This design was run with modified .lib files in place of the original ASAP7 PDK's. Gate delays, capacitances and power were changed (see the excerpt below), so these are not the results of the original ASAP7. The PDK's .lef, .gds and wire RC files are unchanged.

<file path="config.mk">
export PLATFORM = asap7
export DESIGN_NAME = issue_unit_param
export DESIGN_NICKNAME = d
export VERILOG_FILES = /design/src/rtl/issue_unit_param.sv
export SDC_FILE = /design/constraint.sdc
export NUM_CORES = 1
export LEC_CHECK = 0
export BC_NLDM_LIB_FILES = /design/modified/asap7sc7p5t_AO_RVT_FF_nldm_211120.lib /design/modified/asap7sc7p5t_INVBUF_RVT_FF_nldm_220122.lib /design/modified/asap7sc7p5t_OA_RVT_FF_nldm_211120.lib /design/modified/asap7sc7p5t_SIMPLE_RVT_FF_nldm_211120.lib /design/modified/asap7sc7p5t_SEQ_RVT_FF_nldm_220123.lib
export BUFFER_PORTS_ARGS = -buffer_cell BUFx2_ASAP7_75t_R
export CORE_AREA = 1 1 13.5 16.1
export CORNER = BC
export CTS_CLUSTER_DIAMETER = 8
export DETAILED_ROUTE_END_ITERATION = 10
export DIE_AREA = 0 0 14.5 17.1
export GPL_TIMING_DRIVEN = 0
export PLACE_DENSITY = 0.78
export SETUP_SLACK_MARGIN = 10.0
export SLEW_MARGIN = 10
export SYNTH_ARGS = -nofsm -noshare
export SYNTH_HDL_FRONTEND = slang
export SYNTH_SLANG_ARGS = --single-unit
export TNS_END_PERCENT = 1
</file>
<file path="constraint.sdc">
# times in ps, capacitances in fF
create_clock -name clk1 -period 280 [get_ports clk1]
set_input_delay 70 -clock clk1 [delete_from_list [all_inputs] [get_ports clk1]]
set_output_delay 70 -clock clk1 [all_outputs]
set_load 1 [all_outputs]
</file>
<file path="src/rtl/issue_unit_param.sv">
// Tomasulo issue stage: ROB allocation, RAT rename and per-class RS capacity checks.
// Produces a registered dispatch packet one cycle after an instruction is accepted.
module issue_unit_param #(
  parameter int ROB_DEPTH = 8,
  parameter int NUM_REGS  = 16,
  parameter int REG_W     = 4,
  parameter int FUNC_W    = 4,
  parameter int ADD_RS    = 3,
  parameter int MUL_RS    = 3
) (
  input  logic                           clk1,
  input  logic                           rst,
  input  logic                           in_valid,
  output logic                           in_ready,
  input  logic [REG_W-1:0]               in_rs1,
  input  logic [REG_W-1:0]               in_rs2,
  input  logic [REG_W-1:0]               in_rd,
  input  logic [FUNC_W-1:0]              in_func,
  input  logic                           add_free,
  input  logic                           mul_free,
  input  logic                           commit_valid,
  input  logic [REG_W-1:0]               commit_rd,
  input  logic                           flush,
  output logic                           out_valid,
  output logic                           out_class,
  output logic [FUNC_W-1:0]              out_func,
  output logic [REG_W-1:0]               out_rd,
  output logic [$clog2(ROB_DEPTH)-1:0]   out_rob_idx,
  output logic                           out_rs1_busy,
  output logic                           out_rs2_busy,
  output logic [$clog2(ROB_DEPTH)-1:0]   out_rs1_tag,
  output logic [$clog2(ROB_DEPTH)-1:0]   out_rs2_tag,
  output logic                           out_illegal,
  output logic [$clog2(ROB_DEPTH):0]     rob_count
);

  localparam int AW = $clog2(ROB_DEPTH);
  localparam int CW = $clog2(((ADD_RS > MUL_RS) ? ADD_RS : MUL_RS) + 1);
  localparam logic [AW:0]   DEPTH_C = (AW+1)'(ROB_DEPTH);
  localparam logic [AW:0]   PTR_ONE = (AW+1)'(1);
  localparam logic [CW-1:0] ADD_MAX = CW'(ADD_RS);
  localparam logic [CW-1:0] MUL_MAX = CW'(MUL_RS);
  localparam logic [CW-1:0] CNT_ONE = CW'(1);

  logic [AW:0]   head_p, tail_p;
  logic [CW-1:0] add_cnt, mul_cnt;
  logic          rat_busy [NUM_REGS];
  logic [AW-1:0] rat_tag  [NUM_REGS];
  logic [FUNC_W+REG_W-1:0] rob_mem [ROB_DEPTH];

  logic          full, empty, legal, is_mul, class_ok;
  logic          fire, issue, commit;
  logic [AW-1:0] head_idx, tail_idx;
  logic          rs1_busy, rs2_busy;
  logic          add_inc, add_dec, mul_inc, mul_dec;

  always_comb begin
    rob_count = tail_p - head_p;
    full      = (rob_count == DEPTH_C);
    empty     = (rob_count == '0);
    head_idx  = head_p[AW-1:0];
    tail_idx  = tail_p[AW-1:0];
    legal     = (in_func[FUNC_W-1:2] == '0);
    is_mul    = in_func[1];
    if (!legal)      class_ok = 1'b1;
    else if (is_mul) class_ok = (mul_cnt < MUL_MAX);
    else             class_ok = (add_cnt < ADD_MAX);
    in_ready  = !rst && !flush && !full && class_ok;
    fire      = in_valid && in_ready;
    issue     = fire && legal;
    commit    = commit_valid && !empty;
    // A retiring producer that owns the mapping makes the source ready this cycle.
    rs1_busy  = rat_busy[in_rs1] &&
                !(commit && (commit_rd == in_rs1) && (rat_tag[in_rs1] == head_idx));
    rs2_busy  = rat_busy[in_rs2] &&
                !(commit && (commit_rd == in_rs2) && (rat_tag[in_rs2] == head_idx));
    add_inc   = issue && !is_mul;
    mul_inc   = issue && is_mul;
    add_dec   = add_free && (add_cnt != '0);
    mul_dec   = mul_free && (mul_cnt != '0);
  end

  always_ff @(posedge clk1) begin
    if (rst || flush) begin
      head_p  <= '0;
      tail_p  <= '0;
      add_cnt <= '0;
      mul_cnt <= '0;
    end else begin
      if (issue)  tail_p <= tail_p + PTR_ONE;
      if (commit) head_p <= head_p + PTR_ONE;
      if (add_inc && !add_dec)      add_cnt <= add_cnt + CNT_ONE;
      else if (!add_inc && add_dec) add_cnt <= add_cnt - CNT_ONE;
      if (mul_inc && !mul_dec)      mul_cnt <= mul_cnt + CNT_ONE;
      else if (!mul_inc && mul_dec) mul_cnt <= mul_cnt - CNT_ONE;
    end
  end

  // Issue write is placed after the commit clear so it wins on the same rd.
  always_ff @(posedge clk1) begin
    if (rst || flush) begin
      for (int i = 0; i < NUM_REGS; i++) rat_busy[i] <= 1'b0;
    end else begin
      if (commit && rat_busy[commit_rd] && (rat_tag[commit_rd] == head_idx))
        rat_busy[commit_rd] <= 1'b0;
      if (issue) begin
        rat_busy[in_rd] <= 1'b1;
        rat_tag[in_rd]  <= tail_idx;
      end
    end
  end

  always_ff @(posedge clk1) begin
    if (!rst && !flush && issue) rob_mem[tail_idx] <= {in_func, in_rd};
  end

  always_ff @(posedge clk1) begin
    if (rst || flush) begin
      out_valid    <= 1'b0;
      out_illegal  <= 1'b0;
      out_class    <= 1'b0;
      out_func     <= '0;
      out_rd       <= '0;
      out_rob_idx  <= '0;
      out_rs1_busy <= 1'b0;
      out_rs2_busy <= 1'b0;
      out_rs1_tag  <= '0;
      out_rs2_tag  <= '0;
    end else begin
      out_valid   <= issue;
      out_illegal <= fire && !legal;
      if (issue) begin
        out_class    <= is_mul;
        out_func     <= in_func;
        out_rd       <= in_rd;
        out_rob_idx  <= tail_idx;
        out_rs1_busy <= rs1_busy;
        out_rs2_busy <= rs2_busy;
        out_rs1_tag  <= rat_tag[in_rs1];
        out_rs2_tag  <= rat_tag[in_rs2];
      end
    end
  end

endmodule
</file>
<file path="asap7_excerpts/config.mk">
# Some lines of asap7/config.mk
# A value set with ?= is a default, which the design's own settings replace.
export DONT_USE_CELLS          = *x1p*_ASAP7* *xp*_ASAP7*
export DONT_USE_CELLS          += SDF* ICG*
export IO_PLACER_H             ?= M4
export IO_PLACER_V             ?= M5
export PLACE_DENSITY ?= 0.60
export MIN_ROUTING_LAYER       ?= M2
export MIN_CLK_ROUTING_LAYER   ?= M4
export MAX_ROUTING_LAYER       ?= M7
</file>
<file path="asap7_excerpts/tech.lef">
# Some lines of asap7/lef/asap7_tech_1x_201209.lef
LAYER M2
  TYPE ROUTING ;
  DIRECTION HORIZONTAL ;
  WIDTH 0.018 ;
  PITCH 0.045 0.036 ;
END M2
LAYER M3
  TYPE ROUTING ;
  DIRECTION VERTICAL ;
  PITCH 0.036 ;
  WIDTH 0.018 ;
END M3
LAYER M4
  TYPE ROUTING ;
  DIRECTION HORIZONTAL ;
  PITCH 0.048 ;
  WIDTH 0.024 ;
END M4
LAYER M5
  TYPE ROUTING ;
  DIRECTION VERTICAL ;
  PITCH 0.048 ;
  WIDTH 0.024 ;
END M5
LAYER M6
  TYPE ROUTING ;
  DIRECTION HORIZONTAL ;
  PITCH 0.064 ;
  WIDTH 0.032 ;
END M6
LAYER M7
  TYPE ROUTING ;
  DIRECTION VERTICAL ;
  PITCH 0.064 ;
  WIDTH 0.032 ;
  TYPE ROUTING ;
  DIRECTION VERTICAL ;
END M7
# Some lines of asap7/lef/asap7sc7p5t_28_R_1x_220121a.lef
SITE asap7sc7p5t
  CLASS CORE ;
  SIZE 0.054 BY 0.270 ;
END asap7sc7p5t
</file>
<file path="asap7_excerpts/setRC.tcl">
# Some lines of asap7/setRC.tcl
# kohm/um and fF/um, for estimates until the routed wires are extracted.
set_layer_rc -layer M2 -resistance 4.62311E-02 -capacitance 1.84542E-01
set_layer_rc -layer M3 -resistance 3.63251E-02 -capacitance 1.53955E-01
set_layer_rc -layer M4 -resistance 2.03083E-02 -capacitance 1.89434E-01
set_layer_rc -layer M5 -resistance 1.93005E-02 -capacitance 1.71593E-01
set_layer_rc -layer M6 -resistance 1.18619E-02 -capacitance 1.76146E-01
set_layer_rc -layer M7 -resistance 1.25311E-02 -capacitance 1.47030E-01
set_wire_rc -signal -resistance 3.23151E-02 -capacitance 1.73323E-01
set_wire_rc -clock -resistance 5.13971E-02 -capacitance 1.44549E-01
</file>
<file path="asap7_excerpts/modified/cells.lib">
/* Modified .lib (not the original ASAP7 values) */
/* Excerpt of the modified library that the flow read. Cells: for some kinds of gate, the type with
   the most total area after synthesis (run 1). It also covers part of the worst setup path after
   layout (run 1). Some of that path's arcs have their delay table, with only the index points near
   the path's slews and loads. Where several tables fit an arc's edges, the slowest sets its delay;
   tables that set no delay on this path are left out. Further tables are examples, with their first
   few index points only. All files have the units and conditions of the first. Everything else is
   left out. */
/* /design/modified/asap7sc7p5t_AO_RVT_FF_nldm_211120.lib (modified) */
library (asap7sc7p5t_AO_RVT_FF_nldm_211120) {
  delay_model : table_lookup;
  capacitive_load_unit (1,ff);
  leakage_power_unit : "1pW";
  time_unit : "1ps";
  voltage_unit : "1V";
  nom_voltage : 0.77;
  lu_table_template (delay_template_7x7_x1) {
    variable_1 : input_net_transition;
    variable_2 : total_output_net_capacitance;
  }
  cell (AO21x1_ASAP7_75t_R) {
    area : 0.08748;
    leakage_power () {
      value : 192.735;
    }
    pin (Y) {
      direction : output;
      function : "(A1 * A2) + (B)";
      max_capacitance : 46.08;
      timing () {
        related_pin : "A1";
        timing_sense : positive_unate;
        timing_type : combinational;
        cell_rise (delay_template_7x7_x1) {
          index_1 ("5, 10");
          index_2 ("0.72, 1.44");
          values ( \
            "8.73691, 10.3487", \
            "9.35901, 10.9734" \
          );
        }
      }
    }
    pin (A1) {
      direction : input;
      capacitance : 0.669609;
      rise_capacitance : 0.669609;
      fall_capacitance : 0.660525;
    }
    pin (A2) {
      direction : input;
      capacitance : 0.684907;
      rise_capacitance : 0.684907;
      fall_capacitance : 0.684721;
    }
    pin (B) {
      direction : input;
      capacitance : 0.68522;
      rise_capacitance : 0.676963;
      fall_capacitance : 0.68522;
    }
  }
}
/* /design/modified/asap7sc7p5t_INVBUF_RVT_FF_nldm_220122.lib (modified) */
library (asap7sc7p5t_INVBUF_RVT_FF_nldm_211120) {
  lu_table_template (delay_template_7x7_x1) {
    variable_1 : input_net_transition;
    variable_2 : total_output_net_capacitance;
  }
  cell (BUFx12f_ASAP7_75t_R) {
    area : 0.26244;
    pin (Y) {
      direction : output;
      function : "A";
      max_capacitance : 368.64;
      timing () {
        related_pin : "A";
        timing_sense : positive_unate;
        timing_type : combinational;
        cell_rise (delay_template_7x7_x1) {
          index_1 ("5, 10, 20");
          index_2 ("5.76, 11.52");
          values ( \
            "12.4757, 14.4466", \
            "14.0875, 16.0541", \
            "16.725, 18.7143" \
          );
        }
      }
    }
    pin (A) {
      direction : input;
      capacitance : 3.01803;
      rise_capacitance : 3.01803;
      fall_capacitance : 3.01242;
    }
  }
  cell (BUFx2_ASAP7_75t_R) {
    area : 0.0729;
    leakage_power () {
      value : 170.478;
    }
    pin (Y) {
      direction : output;
      function : "A";
      max_capacitance : 92.16;
    }
    pin (A) {
      direction : input;
      capacitance : 0.669369;
      rise_capacitance : 0.669369;
      fall_capacitance : 0.668979;
    }
  }
  cell (INVx1_ASAP7_75t_R) {
    area : 0.04374;
    leakage_power () {
      value : 42.7272;
    }
    pin (Y) {
      direction : output;
      function : "!A";
      max_capacitance : 46.08;
      timing () {
        related_pin : "A";
        timing_sense : negative_unate;
        timing_type : combinational;
        cell_rise (delay_template_7x7_x1) {
          index_1 ("5, 10");
          index_2 ("0.72, 1.44, 2.88");
          values ( \
            "4.99362, 6.89237, 10.6104", \
            "6.41468, 8.50924, 12.2106" \
          );
        }
      }
    }
    pin (A) {
      direction : input;
      capacitance : 0.854645;
      rise_capacitance : 0.854598;
      fall_capacitance : 0.854645;
    }
  }
}
/* /design/modified/asap7sc7p5t_OA_RVT_FF_nldm_211120.lib (modified) */
library (asap7sc7p5t_OA_RVT_FF_nldm_211120) {
  lu_table_template (delay_template_7x7_x1) {
    variable_1 : input_net_transition;
    variable_2 : total_output_net_capacitance;
  }
  power_lut_template (power_template_7x7_x1) {
    variable_1 : input_transition_time;
    variable_2 : total_output_net_capacitance;
  }
  cell (OA211x2_ASAP7_75t_R) {
    area : 0.11664;
    leakage_power () {
      value : 206.556;
    }
    pin (Y) {
      direction : output;
      function : "(A1 * B * C) + (A2 * B * C)";
      max_capacitance : 92.16;
      internal_power () {
        related_pin : "C";
        when : "(!A1 * A2 * B)";
        rise_power (power_template_7x7_x1) {
          index_1 ("5, 10, 20");
          index_2 ("1.44, 2.88, 5.76");
          values ( \
            "0.396668, 0.407038, 0.422999", \
            "0.39299, 0.403009, 0.419107", \
            "0.388424, 0.396888, 0.401825" \
          );
        }
      }
    }
    pin (A1) {
      direction : input;
      capacitance : 0.838807;
      rise_capacitance : 0.83179;
      fall_capacitance : 0.838807;
    }
    pin (A2) {
      direction : input;
      capacitance : 0.884149;
      rise_capacitance : 0.883604;
      fall_capacitance : 0.884149;
    }
    pin (B) {
      direction : input;
      capacitance : 0.677376;
      rise_capacitance : 0.677376;
      fall_capacitance : 0.666951;
    }
    pin (C) {
      direction : input;
      capacitance : 0.693255;
      rise_capacitance : 0.693255;
      fall_capacitance : 0.68067;
    }
  }
  cell (OA31x2_ASAP7_75t_R) {
    area : 0.2187;
    pin (Y) {
      direction : output;
      function : "(A1 * B1) + (A2 * B1) + (A3 * B1)";
      max_capacitance : 92.16;
      timing () {
        related_pin : "A2";
        timing_sense : positive_unate;
        timing_type : combinational;
        cell_fall (delay_template_7x7_x1) {
          index_1 ("10, 20");
          index_2 ("2.88, 5.76");
          values ( \
            "23.6447, 28.4548", \
            "26.1079, 30.9068" \
          );
        }
      }
    }
    pin (A1) {
      direction : input;
      capacitance : 1.51413;
      rise_capacitance : 1.48603;
      fall_capacitance : 1.51413;
    }
    pin (A2) {
      direction : input;
      capacitance : 1.52081;
      rise_capacitance : 1.49614;
      fall_capacitance : 1.52081;
    }
    pin (A3) {
      direction : input;
      capacitance : 1.79597;
      rise_capacitance : 1.79597;
      fall_capacitance : 1.79351;
    }
    pin (B1) {
      direction : input;
      capacitance : 0.862054;
      rise_capacitance : 0.862054;
      fall_capacitance : 0.850392;
    }
  }
}
/* /design/modified/asap7sc7p5t_SIMPLE_RVT_FF_nldm_211120.lib (modified) */
library (asap7sc7p5t_SIMPLE_RVT_FF_nldm_250407) {
  lu_table_template (delay_template_7x7) {
    variable_1 : input_net_transition;
    variable_2 : total_output_net_capacitance;
  }
  power_lut_template (power_template_7x7) {
    variable_1 : input_transition_time;
    variable_2 : total_output_net_capacitance;
  }
  cell (AND2x2_ASAP7_75t_R) {
    area : 0.08748;
    cell_leakage_power : 206.54;
    leakage_power () {
      value : 206.54;
    }
    pin (Y) {
      direction : output;
      function : "(A * B)";
      max_capacitance : 92.16;
      timing () {
        related_pin : "A";
        timing_sense : positive_unate;
        timing_type : combinational;
        cell_rise (delay_template_7x7) {
          index_1 ("5, 10");
          index_2 ("1.44, 2.88");
          values ( \
            "9.96866, 11.6756", \
            "10.634, 12.3393" \
          );
        }
      }
    }
    pin (A) {
      direction : input;
      capacitance : 0.678632;
      rise_capacitance : 0.678632;
      fall_capacitance : 0.665083;
    }
    pin (B) {
      direction : input;
      capacitance : 0.692413;
      rise_capacitance : 0.691367;
      fall_capacitance : 0.692413;
    }
  }
  cell (FAx1_ASAP7_75t_R) {
    area : 0.20412;
    cell_leakage_power : 338.852;
    leakage_power () {
      value : 338.852;
    }
    pin (CON) {
      direction : output;
      function : "(!A * !B) + (!A * !CI) + (!B * !CI)";
      max_capacitance : 46.08;
      timing () {
        related_pin : "A";
        timing_sense : negative_unate;
        timing_type : combinational;
        when : "(B * !CI)";
        cell_rise (delay_template_7x7) {
          index_1 ("5, 10");
          index_2 ("0.72, 1.44, 2.88");
          values ( \
            "8.9895, 11.4086, 16.1937", \
            "9.85626, 12.2835, 17.0828" \
          );
        }
      }
    }
    pin (SN) {
      direction : output;
      function : "(A * B * !CI) + (A * !B * CI) + (!A * B * CI) + (!A * !B * !CI)";
      max_capacitance : 46.08;
    }
    pin (A) {
      direction : input;
      capacitance : 2.45194;
      rise_capacitance : 2.45194;
      fall_capacitance : 2.44968;
    }
    pin (B) {
      direction : input;
      capacitance : 2.69038;
      rise_capacitance : 2.68645;
      fall_capacitance : 2.69038;
    }
    pin (CI) {
      direction : input;
      capacitance : 1.98155;
      rise_capacitance : 1.97885;
      fall_capacitance : 1.98155;
    }
  }
  cell (NAND2x1_ASAP7_75t_R) {
    area : 0.08748;
    cell_leakage_power : 143.125;
    leakage_power () {
      value : 143.125;
    }
    pin (Y) {
      direction : output;
      function : "(!A) + (!B)";
      max_capacitance : 46.08;
      internal_power () {
        related_pin : "B";
        rise_power (power_template_7x7) {
          index_1 ("5, 10");
          index_2 ("0.72, 1.44");
          values ( \
            "0.352229, 0.3851", \
            "0.321254, 0.349773" \
          );
        }
      }
    }
    pin (A) {
      direction : input;
      capacitance : 1.64005;
      rise_capacitance : 1.64005;
      fall_capacitance : 1.58887;
    }
    pin (B) {
      direction : input;
      capacitance : 1.64244;
      rise_capacitance : 1.63999;
      fall_capacitance : 1.64244;
    }
  }
  cell (NAND2x2_ASAP7_75t_R) {
    area : 0.1458;
    pin (Y) {
      direction : output;
      function : "(!A) + (!B)";
      max_capacitance : 92.16;
      timing () {
        related_pin : "B";
        timing_sense : negative_unate;
        timing_type : combinational;
        cell_fall (delay_template_7x7) {
          index_1 ("5, 10");
          index_2 ("1.44, 2.88, 5.76");
          values ( \
            "5.61153, 7.28003, 10.498", \
            "6.84373, 8.84277, 12.1216" \
          );
        }
      }
    }
    pin (A) {
      direction : input;
      capacitance : 3.19062;
      rise_capacitance : 3.19062;
      fall_capacitance : 3.09501;
    }
    pin (B) {
      direction : input;
      capacitance : 3.37708;
      rise_capacitance : 3.37128;
      fall_capacitance : 3.37708;
    }
  }
  cell (NOR2x1_ASAP7_75t_R) {
    area : 0.08748;
    cell_leakage_power : 91.2871;
    leakage_power () {
      value : 91.2871;
    }
    pin (Y) {
      direction : output;
      function : "(!A * !B)";
      max_capacitance : 46.08;
      timing () {
        related_pin : "A";
        timing_sense : negative_unate;
        timing_type : combinational;
        cell_rise (delay_template_7x7) {
          index_1 ("5, 10, 20");
          index_2 ("0.72, 1.44, 2.88");
          values ( \
            "4.87375, 6.23068, 8.88466", \
            "5.74918, 7.14942, 9.81667", \
            "6.87701, 8.54648, 11.5102" \
          );
        }
      }
    }
    pin (A) {
      direction : input;
      capacitance : 1.67774;
      rise_capacitance : 1.62124;
      fall_capacitance : 1.67774;
    }
    pin (B) {
      direction : input;
      capacitance : 1.70045;
      rise_capacitance : 1.70045;
      fall_capacitance : 1.69743;
    }
  }
  cell (OR3x1_ASAP7_75t_R) {
    area : 0.08748;
    cell_leakage_power : 168.183;
    leakage_power () {
      value : 168.183;
    }
    pin (Y) {
      direction : output;
      function : "(A) + (B) + (C)";
      max_capacitance : 46.08;
    }
    pin (A) {
      direction : input;
      capacitance : 0.699454;
      rise_capacitance : 0.699454;
      fall_capacitance : 0.69814;
    }
    pin (B) {
      direction : input;
      capacitance : 0.65611;
      rise_capacitance : 0.643562;
      fall_capacitance : 0.65611;
    }
    pin (C) {
      direction : input;
      capacitance : 0.691507;
      rise_capacitance : 0.677484;
      fall_capacitance : 0.691507;
    }
  }
  cell (OR3x2_ASAP7_75t_R) {
    area : 0.10206;
    pin (Y) {
      direction : output;
      function : "(A) + (B) + (C)";
      max_capacitance : 92.16;
      timing () {
        related_pin : "A";
        timing_sense : positive_unate;
        timing_type : combinational;
        cell_fall (delay_template_7x7) {
          index_1 ("5, 10");
          index_2 ("1.44, 2.88");
          values ( \
            "24.101, 27.1968", \
            "25.3936, 28.4798" \
          );
        }
      }
    }
    pin (A) {
      direction : input;
      capacitance : 0.700391;
      rise_capacitance : 0.700391;
      fall_capacitance : 0.699284;
    }
    pin (B) {
      direction : input;
      capacitance : 0.656053;
      rise_capacitance : 0.643382;
      fall_capacitance : 0.656053;
    }
    pin (C) {
      direction : input;
      capacitance : 0.688447;
      rise_capacitance : 0.674494;
      fall_capacitance : 0.688447;
    }
  }
  cell (XNOR2x1_ASAP7_75t_R) {
    area : 0.17496;
    pin (Y) {
      direction : output;
      function : "(A * B) + (!A * !B)";
      max_capacitance : 46.08;
      timing () {
        related_pin : "B";
        timing_sense : positive_unate;
        timing_type : combinational;
        when : "A";
        cell_fall (delay_template_7x7) {
          index_1 ("5, 10");
          index_2 ("1.44, 2.88");
          values ( \
            "10.0333, 12.2191", \
            "11.1853, 13.3681" \
          );
        }
      }
    }
    pin (A) {
      direction : input;
      capacitance : 2.30327;
      rise_capacitance : 2.24211;
      fall_capacitance : 2.30327;
    }
    pin (B) {
      direction : input;
      capacitance : 2.32796;
      rise_capacitance : 2.30838;
      fall_capacitance : 2.32796;
    }
  }
  cell (XOR2x2_ASAP7_75t_R) {
    area : 0.16038;
    cell_leakage_power : 223.962;
    leakage_power () {
      value : 223.962;
    }
    pin (Y) {
      direction : output;
      function : "(A * !B) + (!A * B)";
      max_capacitance : 92.16;
    }
    pin (A) {
      direction : input;
      capacitance : 1.36428;
      rise_capacitance : 1.25865;
      fall_capacitance : 1.36428;
    }
    pin (B) {
      direction : input;
      capacitance : 1.48198;
      rise_capacitance : 1.48198;
      fall_capacitance : 1.47302;
    }
  }
}
/* /design/modified/asap7sc7p5t_SEQ_RVT_FF_nldm_220123.lib (modified) */
library (asap7sc7p5t_SEQ_RVT_FF_nldm_220123) {
  lu_table_template (delay_template_7x7) {
    variable_1 : input_net_transition;
    variable_2 : total_output_net_capacitance;
  }
  power_lut_template (passive_power_template_7x1) {
    variable_1 : input_transition_time;
  }
  cell (DFFHQNx1_ASAP7_75t_R) {
    area : 0.2916;
    leakage_power () {
      value : 390.308;
    }
    pin (QN) {
      direction : output;
      function : "IQN";
      max_capacitance : 46.08;
      timing () {
        related_pin : "CLK";
        timing_sense : non_unate;
        timing_type : rising_edge;
        cell_rise (delay_template_7x7) {
          index_1 ("20, 40");
          index_2 ("1.44, 2.88, 5.76");
          values ( \
            "25.9718, 29.4025, 35.1469", \
            "28.3102, 31.7398, 37.4836" \
          );
        }
      }
    }
    pin (CLK) {
      direction : input;
      capacitance : 0.647292;
      rise_capacitance : 0.641637;
      fall_capacitance : 0.647292;
      internal_power () {
        when : "(!D * !QN)";
        fall_power (passive_power_template_7x1) {
          index_1 ("5, 10");
          values ( \
            "1.24089, 1.23088" \
          );
        }
      }
    }
    pin (D) {
      direction : input;
      capacitance : 0.770474;
      rise_capacitance : 0.770474;
      fall_capacitance : 0.767877;
    }
    ff (IQN,IQNN) {
      clocked_on : "CLK";
      next_state : "!D";
    }
  }
}
</file>
Results with the modified .lib:
Yosys cells after proc, flatten, opt, wreduce, memory -nomap -nowiden
Memories as Yosys holds them, arrays and structs flattened.
Index checks and enable logic that the tools add are counted.
{"block": "word_totals", "ram_bits": 64, "ff_bits": 34, "input_bits": 27, "memories": 2, "output_inout_bits": 27}
{"block": "classes", "add_sub_neg": 7, "reduce_logical": 44, "n_eq_ne": 6, "muxes": 20, "order_cmp": 2}
{"memory": "rat_tag", "depth": 16, "word_bits": 3, "read_ports": 3, "rd_clocked_by_memory_dff": 0, "wr": 1, "line_no": "48", "text": "logic [AW-1:0] rat_tag [NUM_REGS];"}
{"memory": "rat_busy", "depth": 16, "word_bits": 1, "read_ports": 3, "rd_clocked_by_memory_dff": 0, "wr": 16, "line_no": "47", "text": "logic rat_busy [NUM_REGS];"}
{"cell": "1-bit logical AND", "n": 23}
{"cell": "1-bit 2-to-1 mux", "n": 14}
{"cell": "1-bit logical NOT", "n": 12}
{"cell": "3-bit == test", "n": 3}
{"cell": "4-bit by 1-bit adder with 4-bit output, second input constant", "n": 2}
{"cell": "4-bit == test", "n": 2}
{"cell": "2-bit 2-to-1 mux", "n": 4}
{"cell": "4-bit 2-to-1 mux", "n": 2}
{"cell": "2-bit nonzero test", "n": 4}
{"cell": "2-bit by 1-bit adder with 2-bit output, second input constant", "n": 2}
{"cell": "4-bit == test, second input constant", "n": 1}
{"cell": "4-bit logical NOT", "n": 1}
{"cell": "2-bit < comparator, second input constant", "n": 2}
{"cell": "2-bit by 1-bit subtractor with 2-bit output, second input constant", "n": 2}
{"cell": "4-bit subtractor", "n": 1}
{"cell": "2-bit logical NOT", "n": 1}
{"cell": "1-bit OR reduction", "n": 2}
{"cell": "1-bit logical OR", "n": 1}

Longest topological paths before layout
Gate-level depths: netlist (run 1).
{"block": "depth", "depth_word": 12, "depth_mapped": 15}

Least setup slack after synthesis (run 1)
OpenSTA, ideal clock, no wires.
{"block": "synth_timing", "kind": "reg-to-reg", "start": "register tail_p[0]", "end": "memory rat_tag[8][0] (netlist name)", "arrival_ps": 303.4, "n_path_buf": 4, "setup_time_ps": 9.6, "setup_slack_ps": -33.0, "required_ps": 270.4, "stages_incl_launch_ff": 16, "cell_sequence": "DFFHQNx1 BUFx6f BUFx3 NAND2x1 FAx1 XNOR2x1 XNOR2x1 OR3x1 OA31x2 NAND3x2 INVx3 BUFx6f AND3x1 BUFx3 NAND2x1 OA21x2"}
{"block": "synth_between", "elab_chain_cells": 10}
{"item": "from (decl)", "line_no": "45", "text": "logic [AW:0] head_p, tail_p;"}
{"item": "from (signal assigned)", "line_no": "90", "text": "if (issue) tail_p <= tail_p + PTR_ONE;"}
{"item": "4-bit subtractor", "line_no": "58", "text": "rob_count = tail_p - head_p;"}
{"item": "net rob_count[2]", "line_no": "34", "text": "output logic [$clog2(ROB_DEPTH):0] rob_count"}
{"item": "4-bit == test", "line_no": "59", "text": "full = (rob_count == DEPTH_C);"}
{"item": "1-bit logical NOT", "line_no": "68", "text": "in_ready = !rst && !flush && !full && class_ok;"}
{"item": "1-bit logical AND (2 in a row)", "line_no": "68"}
{"item": "net in_ready", "line_no": "14", "text": "output logic in_ready,"}
{"item": "1-bit logical AND", "line_no": "69", "text": "fire = in_valid && in_ready;"}
{"item": "1-bit logical AND", "line_no": "70", "text": "issue = fire && legal;"}
{"item": "1-bit 2-to-1 mux", "line_no": "106", "text": "if (issue) begin"}
{"item": "1-bit 2-to-1 mux", "line_no": "101", "text": "if (rst || flush) begin"}
{"item": "1-bit 2-to-1 mux (not written as such)", "line_no": "108", "text": "rat_tag[in_rd] <= tail_idx;"}
{"item": "to (decl)", "line_no": "48"}
The timed path passes the listed nets, and every way through them passes these cells.

Final worst setup path (run 1)
{"block": "layout_timing", "start": "register tail_p[0]", "end": "output in_ready"}
{"block": "layout_between", "elab_chain_cells": 5}
{"item": "4-bit subtractor", "line_no": "58"}
{"item": "4-bit == test", "line_no": "59"}
{"item": "1-bit logical NOT", "line_no": "68"}
{"item": "1-bit logical AND (2 in a row)", "line_no": "68"}
{"item": "to (decl)", "line_no": "14"}
Every way passes these cells.

The excerpt's cells in the synthesized netlist (run 1)
{"cell": "DFFHQNx1", "n": 97, "total_area_um2": 28.285}
{"cell": "NAND2x1", "n": 150, "total_area_um2": 13.122}
{"cell": "OA211x2", "n": 95, "total_area_um2": 11.081}
{"cell": "BUFx2", "n": 75, "total_area_um2": 5.468}
{"cell": "OR3x1", "n": 60, "total_area_um2": 5.249}
{"cell": "AO21x1", "n": 52, "total_area_um2": 4.549}
{"cell": "INVx1", "n": 94, "total_area_um2": 4.112}
{"cell": "AND2x2", "n": 26, "total_area_um2": 2.274}
{"cell": "XOR2x2", "n": 14, "total_area_um2": 2.245}
{"cell": "NOR2x1", "n": 20, "total_area_um2": 1.750}
{"cell": "OA31x2", "n": 3, "total_area_um2": 0.656}
{"cell": "XNOR2x1", "n": 2, "total_area_um2": 0.350}
{"cell": "FAx1", "n": 1, "total_area_um2": 0.204}
{"cell": "other types (21)", "n": 190, "total_area_um2": 20.864}
{"cell": "total", "n": 879, "total_area_um2": 100.208}

Cell delays on the worst setup path of the routed design (run 1)
Extracted parasitics: loads include the wires, and delays are computed at the effective capacitance, not at the whole load.
{"block": "layout_path_start", "kind": "reg-to-output", "launch_clock_arrival_ps": 57.2}
{"cell": "DFFHQNx1", "arc": "CLK to QN", "edge_in_out": "rise to rise", "input_wire_delay_ps": 0.0, "in_slew_ps": 26.3, "load_fF": 1.62, "cell_delay_ps": 27.1, "t_out_ps": 84.3}
{"cell": "BUFx6f", "arc": "A to Y", "edge_in_out": "rise to rise", "input_wire_delay_ps": 0.1, "in_slew_ps": 11.6, "load_fF": 4.02, "cell_delay_ps": 14.5, "t_out_ps": 98.9}
{"cell": "BUFx12f", "arc": "A to Y", "edge_in_out": "rise to rise", "input_wire_delay_ps": 0.5, "in_slew_ps": 8.2, "load_fF": 4.36, "cell_delay_ps": 13.0, "t_out_ps": 112.4}
{"cell": "NAND2x2", "arc": "B to Y", "edge_in_out": "rise to fall", "input_wire_delay_ps": 0.3, "in_slew_ps": 6.6, "load_fF": 2.48, "cell_delay_ps": 7.2, "t_out_ps": 119.9}
{"cell": "FAx1", "arc": "A to CON", "edge_in_out": "fall to rise", "input_wire_delay_ps": 0.1, "in_slew_ps": 10.0, "load_fF": 1.74, "cell_delay_ps": 13.2, "t_out_ps": 133.3}
{"cell": "XNOR2x2", "arc": "A to Y", "edge_in_out": "rise to fall", "input_wire_delay_ps": 0.1, "in_slew_ps": 22.9, "load_fF": 2.46, "cell_delay_ps": 21.0, "t_out_ps": 154.4}
{"cell": "XNOR2x1", "arc": "B to Y", "edge_in_out": "fall to fall", "input_wire_delay_ps": 0.2, "in_slew_ps": 7.9, "load_fF": 1.65, "cell_delay_ps": 11.0, "t_out_ps": 165.5}
{"cell": "OR3x2", "arc": "A to Y", "edge_in_out": "fall to fall", "input_wire_delay_ps": 0.2, "in_slew_ps": 9.4, "load_fF": 2.62, "cell_delay_ps": 27.6, "t_out_ps": 193.3}
{"cell": "OA31x2", "arc": "A2 to Y", "edge_in_out": "fall to fall", "input_wire_delay_ps": 0.3, "in_slew_ps": 14.2, "load_fF": 3.31, "cell_delay_ps": 25.0, "t_out_ps": 218.6}
{"cell": "BUFx3", "arc": "A to Y", "edge_in_out": "fall to fall", "input_wire_delay_ps": 0.9, "in_slew_ps": 17.7, "load_fF": 1.22, "cell_delay_ps": 16.8, "t_out_ps": 236.3}
{"block": "layout_path_end", "arrival_ps": 236.5, "required_ps": 210.0, "setup_slack_ps": -26.5}

Results with the modified .lib:
==> flow_summary.json, run 1 <==
{
  "hold_viol": 0,
  "dp_hpwl_um": 1990,
  "die_h_um": 17.1,
  "use_m3_pct": 26.9,
  "avgViaCountPerCell": 7.62,
  "drt_first_iter_violations": 250,
  "drive_gt1_share_pct": 42.9,
  "cts-root-buf": "BUFx4",
  "cts_sinks": 97,
  "synth_adder_area_share_pct": 0.204,
  "critPathArrivalTime_ps": 236,
  "path_cells": "BUFx6f -> BUFx12f -> NAND2x2 -> FAx1 -> XNOR2x2 -> XNOR2x1 -> OR3x2 -> OA31x2 -> BUFx3",
  "tritoncts": "built",
  "worstHoldPathType": "input pin to flop",
  "avgSynthCellArea_um2": 0.114,
  "synthCells": 879,
  "start_kind": "flop",
  "wl_per_cell_um": 2.47,
  "clock_skew_ps": 5.93,
  "rows": 55,
  "drv_slew": 0,
  "worstMarginPinSlew_ps": 65.4,
  "netlist_top_cells_area": "DFFHQNx1 (28%), NAND2x1 (13%), OA211x2 (11%)",
  "relSlewSlack_pct": 79.6,
  "ant_nets": 0,
  "timing.final.ws_setup_ps": -26.5,
  "synth_common_cells": "NAND2x1 (150), DFFHQNx1 (97), OA211x2 (95)",
  "cp_top_family": "buffers and inverters",
  "critPathMaxFanout": 2,
  "ys_seq_area_share_pct": 28.2,
  "syn-num-nets": 907,
  "drt_first_pass_iters": 4,
  "syn-cell-area_um2": 100,
  "insertion_delay_ps": 59,
  "async_flop_share_pct": 0,
  "grt_pass1_vias": 7118,
  "die_area_um2": 248,
  "wl_um": 2620,
  "cp.required_ps": 210,
  "num_vias": 8065,
  "synth_comb_area_leader": "simple AND/OR/NAND/NOR gates",
  "grt_util_m2_pct": 27.9,
  "globalRoutem4Util_pct": 3.34,
  "synth_xor_area_share_pct": 4.35,
  "cts_buffer_depth": 2,
  "core_um2": 185,
  "p_leak_uw": 0.174,
  "vdd_drop_max_uv": 4660,
  "place.gp.congestion": 0.652,
  "fp.dieW_um": 14.5,
  "synth_top_area_cell": "DFFHQNx1",
  "power_density_mw_per_mm2": 15500,
  "dp.cells": 1033,
  "busiest_layer": "M2",
  "fin_crit_sh_pct": 109,
  "setup_viol": 75,
  "fin_tns_setup_ps": -799,
  "synth_warnings": 1,
  "cts_buffers": 9,
  "crit_type": "flop to output port",
  "clkTransAtPathRegs_ps": 26,
  "worstReg2RegStart": "tail_p[0]",
  "cp_slowest_cell": "OR3x2",
  "grt_max_degree": 17,
  "yosys.area_share.simple_pct": 27.6,
  "synth_compound_area_share_pct": 26.6,
  "synth.distinct_cells": 34,
  "max_freq_mhz": 3260,
  "area_delta_synth_final_pct": 11.0,
  "postCtsHoldBufs": 0,
  "status": "finished, violations left",
  "io-pin-count": 54,
  "p_total_uw": 1730,
  "nNetsFinal": 973,
  "yosys.area.top_type_share_pct": 28.2,
  "maxCapViolations": 0,
  "violations": "negative setup slack",
  "grt_pass1_wl_um": 3890,
  "slowest_delay_ps": 28,
  "grt.overflow.total": 0,
  "layout_min_cycle_time_ps": 306,
  "yosysMostFrequentCell": "NAND2x1",
  "start_util_pct": 54.1,
  "io_buffers": 44,
  "grtUsageTotal_pct": 12.7,
  "hold_start": "in_func[0]",
  "h-tree-depth": 3,
  "remaining_drc_errors": 0,
  "cp-end-kind": "output port",
  "antennaDiodeCount": 0,
  "fin_cells": 1059,
  "setup.worst_path.start": "tail_p[0]",
  "ys_seq_elements": 97,
  "rsz0062_at_grt": "yes",
  "critPathBufInv": 3,
  "synth_ff_type": "DFFHQNx1"
}
## path summary, 6_finish.rpt
check	cells after the start	end	slack, ps
min reg2reg	2	out_func[2]	29
max reg2reg	13	rat_tag[6][0]	-26
max	9	in_ready	-26
min	2	out_func[0]	25
## per-stage QoR
stage	hold WS, ps	worst slack [ps]	instance area, um2	utilization, %
floorplan	29.3	-12.2	101	-
global placement	28.3	-61.0	107	57.9
detailed placement	28.9	-59.9	107	57.9
CTS	24.5	-28.9	111	59.8
global route	22.4	-32.4	111	60.0
finish	25.1	-26.5	111	60.0
## cells by family after synthesis
group,count (synthesis)
simple gates,310
fa+ha+maj,1
flops,97
compound gates,244
buf+inv,200
xor+xnor,27
## what timing repair did
item,4_1_cts,5_1_grt
resized for setup,44,4
endpoints found under the hold margin,0,0
setup endpoints to repair,94,88
pin swaps,15,18
setup buffers,7,4
## sequential cells by signal (all words and copies together) (netlist names)
signal,cells
rat_tag,48
rat_busy,16
out_illegal,1
out_rd,4
out_rs1_tag,3
out_valid,1
out_rs2_tag,3
tail_p,4
out_func,4
out_rob_idx,3
out_rs2_busy,1
head_p,4
mul_cnt,2
out_rs1_busy,1
add_cnt,2
## metal layers
layer	vias up	wire [um]
M5	2	75
M7	-	0
M6	0	2
M4	66	327
M2	4336	873
M1	3073	-
M3	588	1340
## power by group
group          total (uW)  leakage, uW  switching (uW)  internal [uW]
logic                 402        0.132             182            219
clock network         357      0.00200             235            122
registers             967       0.0392            20.0            947
total                1730        0.174             437           1290
## layout make-up
cell class / instances / area [um2]
Sequential cell: 97 / 28.3
Multi-Input combinational cell: 582 / 59.1
Clock inverter: 5 / 0.685
Tap cell: 110 / 3.21
Clock buffer: 10 / 1.04
Inverter: 100 / 4.55
Fill cell: 1060 / 74.0
Timing Repair Buffer: 55 / 4.39
Buffer: 100 / 10.0
## cell usage in the layout (no fill, tap or decap), types with 2 or more instances in the layout
cell / count
AO32x1: 2
INVx3: 6
AND4x1: 3
AO33x2: 4
XNOR2x2: 12
BUFx4f: 7
OR4x1: 15
BUFx3: 13
BUFx2: 104
AND3x1: 22
OR4x2: 2
BUFx6f: 28
NAND2x1: 149
OAI21x1: 19
BUFx4: 9
OR3x1: 59
BUFx12f: 3
INVx1: 94
OR5x1: 2
NOR2x1: 20
OA33x2: 4
AOI21x1: 3
AO221x1: 2
DFFHQNx1: 97
AO21x1: 52
OR2x2: 7
OA211x2: 95
OA21x2: 59
XOR2x2: 14
OA31x2: 3
AND2x2: 26
No activity file was read; power rests on OpenSTA's default activity.
==> inputs of run 2 (changes only) <==
Settings changed: BUFFER_PORTS_ARGS -buffer_cell BUFx2_ASAP7_75t_R to -buffer_cell BUFx4_ASAP7_75t_R.
Results with the modified .lib:
==> run 2 against run 1 <==
The flow still finishes with violations (negative setup slack); clock power grew 1%; non-clock buffer count is the same; wire length shrank 0.99%; via count grew 0.58%; clock skew grew 1.8 ps; count of clock-buffer cells in the layout shrank 1; sequential share of layout area shrank 0.27 points; register-to-register slack gained 2 ps; sequential power is essentially flat; global-route usage shrank 0.19 points; critical path type unchanged; critical endpoint unchanged; highest routed layer unchanged.
==> flow_summary.json, run 2 (synthesis results as in run 1) <==
{
  "violations": "negative setup slack",
  "layout_min_cycle_time_ps": 306,
  "final_cell_mix": "NAND2x1 (149), DFFHQNx1 (97), OA211x2 (95)",
  "cp-end-kind": "output port",
  "area_delta_synth_final_pct": 12.2,
  "hold_viol": 0,
  "path_cells": "BUFx6f -> INVx4 -> BUFx6f -> FAx1 -> XNOR2x2 -> XNOR2x1 -> OR3x2 -> OA31x2 -> BUFx4f",
  "rows": 55,
  "fp.dieW_um": 14.5,
  "die_area_um2": 248,
  "antennaDiodeCount": 0,
  "start_util_pct": 54.1,
  "status": "finished, violations left",
  "wl_per_cell_um": 2.45,
  "drt_first_iter_violations": 203,
  "slowest_delay_ps": 28,
  "largest-register": "rat_tag",
  "rsz0062_at_grt": "yes",
  "globalRoutem4Util_pct": 3.69,
  "tritoncts": "built",
  "remaining_drc_errors": 0,
  "ant_nets": 0,
  "finalInstanceArea_um2": 112,
  "dp_hpwl_um": 1970,
  "cts_buffers": 9,
  "clock_skew_ps": 7.71,
  "place.gp.congestion": 0.650,
  "largestRegisters": "rat_tag (48), rat_busy (16)",
  "die_h_um": 17.1,
  "io-pin-count": 54,
  "max_freq_mhz": 3270,
  "whs_ps": 29.3,
  "largest_reg_flops": 48,
  "placed_area_um2": 109,
  "drt_first_pass_iters": 4,
  "grtUsageTotal_pct": 12.5,
  "wl_um": 2590,
  "post-route-util_pct": 60.7,
  "critPathMostFrequentCell": "BUFx6f",
  "critPathMaxFanout": 3,
  "power_density_mw_per_mm2": 15400,
  "fin_crit_sh_pct": 109,
  "timing.final.ws_setup_ps": -26.1,
  "clkTransAtPathRegs_ps": 28,
  "cts-root-buf": "BUFx4",
  "critPathArrivalTime_ps": 236,
  "core_um2": 185,
  "cts_buffer_depth": 2,
  "vdd_drop_max_uv": 4030,
  "h-tree-depth": 3,
  "busiest_layer": "M2",
  "avgViaCountPerCell": 7.65,
  "worstHoldPathType": "flop to flop",
  "grt_pass1_vias": 7127,
  "fin_tns_setup_ps": -944,
  "insertion_delay_ps": 60,
  "drive_gt1_share_pct": 42.9,
  "setup_viol": 79,
  "num_vias": 8112,
  "nNetsFinal": 973,
  "use_m3_pct": 26.0,
  "grt_max_degree": 18,
  "io_buffers": 44,
  "cts_sinks": 97,
  "drv_slew": 0,
  "crit_type": "flop to output port",
  "grt_pass1_wl_um": 3840,
  "grt_util_m2_pct": 27.7,
  "cp.required_ps": 210,
  "layout.cells.most_common": "NAND2x1",
  "cp_slowest_cell": "OR3x2",
  "p_leak_uw": 0.176,
  "start_kind": "flop",
  "relSlewSlack_pct": 79.4,
  "grt.overflow.total": 0,
  "maxCapViolations": 0,
  "worstMarginPinSlew_ps": 65.9
}
-- run 2: cell types whose count changed in the layout (fill, tap and decap cells not counted), moves of 2 or more --
cell / delta
BUFx4: +43
INVx2: +3
INVx3: -2
BUFx2: -43
INVx4: +2
-- run 2: power breakdown --
part           switching [uW]  internal [uW]  total (uW)  leakage (uW)
registers                19.8            947         967        0.0392
clock network             246            115         361       0.00199
logic                     182            225         407         0.135
total                     448           1290        1740         0.176
-- run 2: final timing paths --
| kind | start | to | slack, ps | cells past startpoint |
|---|---|---|---|---|
| setup / recovery | tail_p[1] | in_ready | -26 | 9 |
| hold / removal | out_func[3] | out_func[3] | 29 | 2 |
| setup reg to reg | tail_p[0] | rat_tag[6][0] | -23 | 13 |
| hold reg to reg | out_func[3] | out_func[3] | 29 | 2 |
-- run 2: stage by stage --
stage	cells	setup WS, ps	total power, uW
2_1_floorplan	879	-12.2	1350
3_3_place_gp	1033	-62.9	1400
3_5_place_dp	1033	-61.5	1400
4_1_cts	1056	-30.8	1730
5_1_grt	1060	-34.6	1760
6_report	1060	-26.1	1740
-- run 2: critical path: cells and delay by family, from the launching register on --
family | cells | cell delay [ps]
buf+inv | 4 | 52
xor+xnor | 2 | 31
simple gates | 1 | 28
flops | 1 | 27
compound gates | 1 | 25
fa+ha+maj | 1 | 13
-- run 2: cell type report --
class                   instances  area, um2
plain buffers                 100       9.99
clock buffers                   9      0.919
well taps                     110       3.21
inverters                     100       4.53
clock inverters                 7      0.860
repair buffers                 55       5.55
flip-flops and latches         97       28.3
multi-input cells             582       59.1
fillers                      1060       72.8
-- run 2: timing repair --
item / 4_1_cts / 5_1_grt
hold buffers: 0 / 0
resized for setup: 24 / 23
pin swaps: 8 / 11
setup buffers: 7 / 4
endpoints found under the setup margin: 94 / 94
-- run 2: routing by layer --
| layer | share of wire [%] | wire length, um | up-vias |
|---|---|---|---|
| M1 | - | - | 3075 |
| M2 | 35 | 900 | 4386 |
| M3 | 50 | 1290 | 585 |
| M4 | 12 | 324 | 64 |
| M5 | 2.8 | 72 | 2 |
| M6 | 0.077 | 2 | 0 |
| M7 | 0 | 0 | - |
==> inputs of run 3 (changes only) <==
Settings changed: CORE_AREA 1 1 13.5 16.1 to 1 1 14.6 14.8, DIE_AREA 0 0 14.5 17.1 to 0 0 15.6 15.8, PLACE_DENSITY 0.78 to 0.79, RECOVER_POWER from default to 25.
Results with the modified .lib:
==> run 3 against run 2 <==
The run still ends with negative setup slack unresolved; clock skew decreased by 1.6 ps; die area decreased by 0.59%; worst hold slack got worse by 0.14 ps; count of clock-buffer cells in the layout increased by 2; non-clock buffer count down 2; critical endpoint is now rat_tag[0][1]; largest cell class unchanged.
==> flow_summary.json, run 3 (synthesis results as in run 1) <==
{
  "r2r_slack_ps": -29,
  "worstHoldPathType": "flop to flop",
  "cts_buffers": 9,
  "final_cell_mix": "NAND2x1 (149), DFFHQNx1 (97), OA211x2 (95)",
  "worstMarginPinSlew_ps": 68.9,
  "hold_viol": 0,
  "area_delta_synth_final_pct": 11.4,
  "critPathMaxFanout": 10,
  "relSlewSlack_pct": 78.5,
  "maxCapViolations": 0,
  "fin_cells": 1047,
  "antennaDiodeCount": 0,
  "setup_viol": 75,
  "largestRegisters": "rat_tag (48), rat_busy (16)",
  "drive_gt1_share_pct": 42.7,
  "largest-register": "rat_tag",
  "die_h_um": 15.8,
  "cts_buffer_depth": 2,
  "layout.cells.most_common": "NAND2x1",
  "fp.dieW_um": 15.6,
  "grt.overflow.total": 0,
  "max_freq_mhz": 3230,
  "wl_per_cell_um": 2.47,
  "drt_first_iter_violations": 278,
  "path_cells": "BUFx6f -> BUFx12f -> NAND2x2 -> FAx1 -> XNOR2x2 -> XNOR2x1 -> OR3x2 -> OA31x2 -> BUFx6f -> NAND3x2 -> INVx3 -> BUFx6f -> AND3x1 -> BUFx4f -> NAND2x1 -> OA21x2",
  "grt_max_degree": 16,
  "h-tree-depth": 3,
  "largest_reg_flops": 48,
  "num_vias": 8224,
  "cp.required_ps": 330,
  "critPathMostFrequentCell": "BUFx6f",
  "avgViaCountPerCell": 7.85,
  "start_util_pct": 54.8,
  "io-pin-count": 54,
  "clkTransAtPathRegs_ps": 29,
  "fin_tns_setup_ps": -1029,
  "p_leak_uw": 0.175,
  "wl_um": 2590,
  "setup.worst_path.start": "tail_p[0]",
  "place.gp.congestion": 0.623,
  "dp_hpwl_um": 1960,
  "timing.final.ws_setup_ps": -29.2,
  "cts_sinks": 97,
  "rows": 50,
  "r2r-end": "rat_tag[0][1]",
  "cp_slowest_cell": "OR3x2",
  "finalInstanceArea_um2": 112,
  "grt_pass1_wl_um": 3860,
  "reg2reg_depth": 16,
  "drv_slew": 0,
  "status": "finished, violations left",
  "use_m3_pct": 25.9,
  "fin_crit_sh_pct": 110,
  "io_buffers": 44,
  "globalRoutem4Util_pct": 3.55,
  "die_area_um2": 246,
  "placed_area_um2": 108,
  "core_um2": 183,
  "rsz0062_at_grt": "yes",
  "grt_pass1_vias": 7147,
  "worstReg2RegStart": "tail_p[0]",
  "remaining_drc_errors": 0,
  "whs_path_depth": 2,
  "violations": "negative setup slack",
  "power_density_mw_per_mm2": 15400,
  "critPathArrivalTime_ps": 359,
  "tritoncts": "built",
  "nNetsFinal": 971,
  "start_kind": "flop",
  "insertion_delay_ps": 58,
  "crit_type": "flop to flop",
  "vdd_drop_max_uv": 4370,
  "dpl_worst_slack_ps": -60.6,
  "cts-root-buf": "BUFx4",
  "hold_start": "out_func[2]",
  "layout_min_cycle_time_ps": 309,
  "whs_ps": 29.2,
  "grtUsageTotal_pct": 12.7,
  "drt_first_pass_iters": 5,
  "dp.cells": 1023,
  "grt_util_m2_pct": 29.1,
  "clock_skew_ps": 6.08,
  "busiest_layer": "M2",
  "slowest_delay_ps": 28,
  "cp-end-kind": "flop",
  "ant_nets": 0,
  "holdPathEnd": "out_func[2]"
}
## run 3: cell types whose count changed in the layout (fill, tap and decap cells not counted), sizes merged
cell / delta
INV: -3
## run 3: how the worst max path moves through the flow
stage,slack [ps],endpoint
floorplan,-12,rat_tag[6][0]
global placement,-61,rat_busy[4]
detailed placement,-61,rat_busy[4]
CTS,-37,in_ready
global route,-35,in_ready
finish,-29,rat_tag[0][1]
## run 3: worst max-delay path, delay by kind of cell, from the launching register on
kind | cells | cell delay, ps
and+or+nand+nor | 5 | 78
xor gates and xnor gates | 2 | 32
AOI/OAI and AO/OA | 2 | 48
buffers and inverters | 6 | 96
DFF | 1 | 27
adders and majority gates | 1 | 13
## run 3: per-layer routing
| metal | routed length (um) | share of wire [%] |
|---|---|---|
| M2 | 886 | 34 |
| M7 | 0 | 0 |
| M4 | 371 | 14 |
| M5 | 88 | 3.4 |
| M3 | 1240 | 48 |
| M6 | 2 | 0.077 |
## run 3: area by class of cell
type / instances / area [um2]
Fill cell: 1031 / 71.3
Multi-Input combinational cell: 582 / 59.0
Sequential cell: 97 / 28.3
Buffer: 100 / 9.84
Timing Repair Buffer: 53 / 5.39
Inverter: 100 / 4.53
Tap cell: 100 / 2.92
Clock buffer: 11 / 1.11
Clock inverter: 4 / 0.539
## run 3: power by group
part | internal (uW) | total, uW | leakage, uW | switching [uW]
logic | 224 | 408 | 0.134 | 183
registers | 947 | 967 | 0.0392 | 20.3
clock network | 123 | 341 | 0.00191 | 218
## run 3: metrics by stage
step	total power [uW]	utilization, %
after floorplan	1350	-
after global placement	1400	59.1
after detailed placement	1400	59.1
after CTS	1710	60.7
after global routing	1740	61.0
final	1720	61.0
## run 3: timing repair
action,4_1_cts,5_1_grt
hold buffers,0,0
gates cloned,0,0
setup endpoints to repair,92,88
pin swaps,5,18
setup buffers,6,3
gates resized for setup,31,13
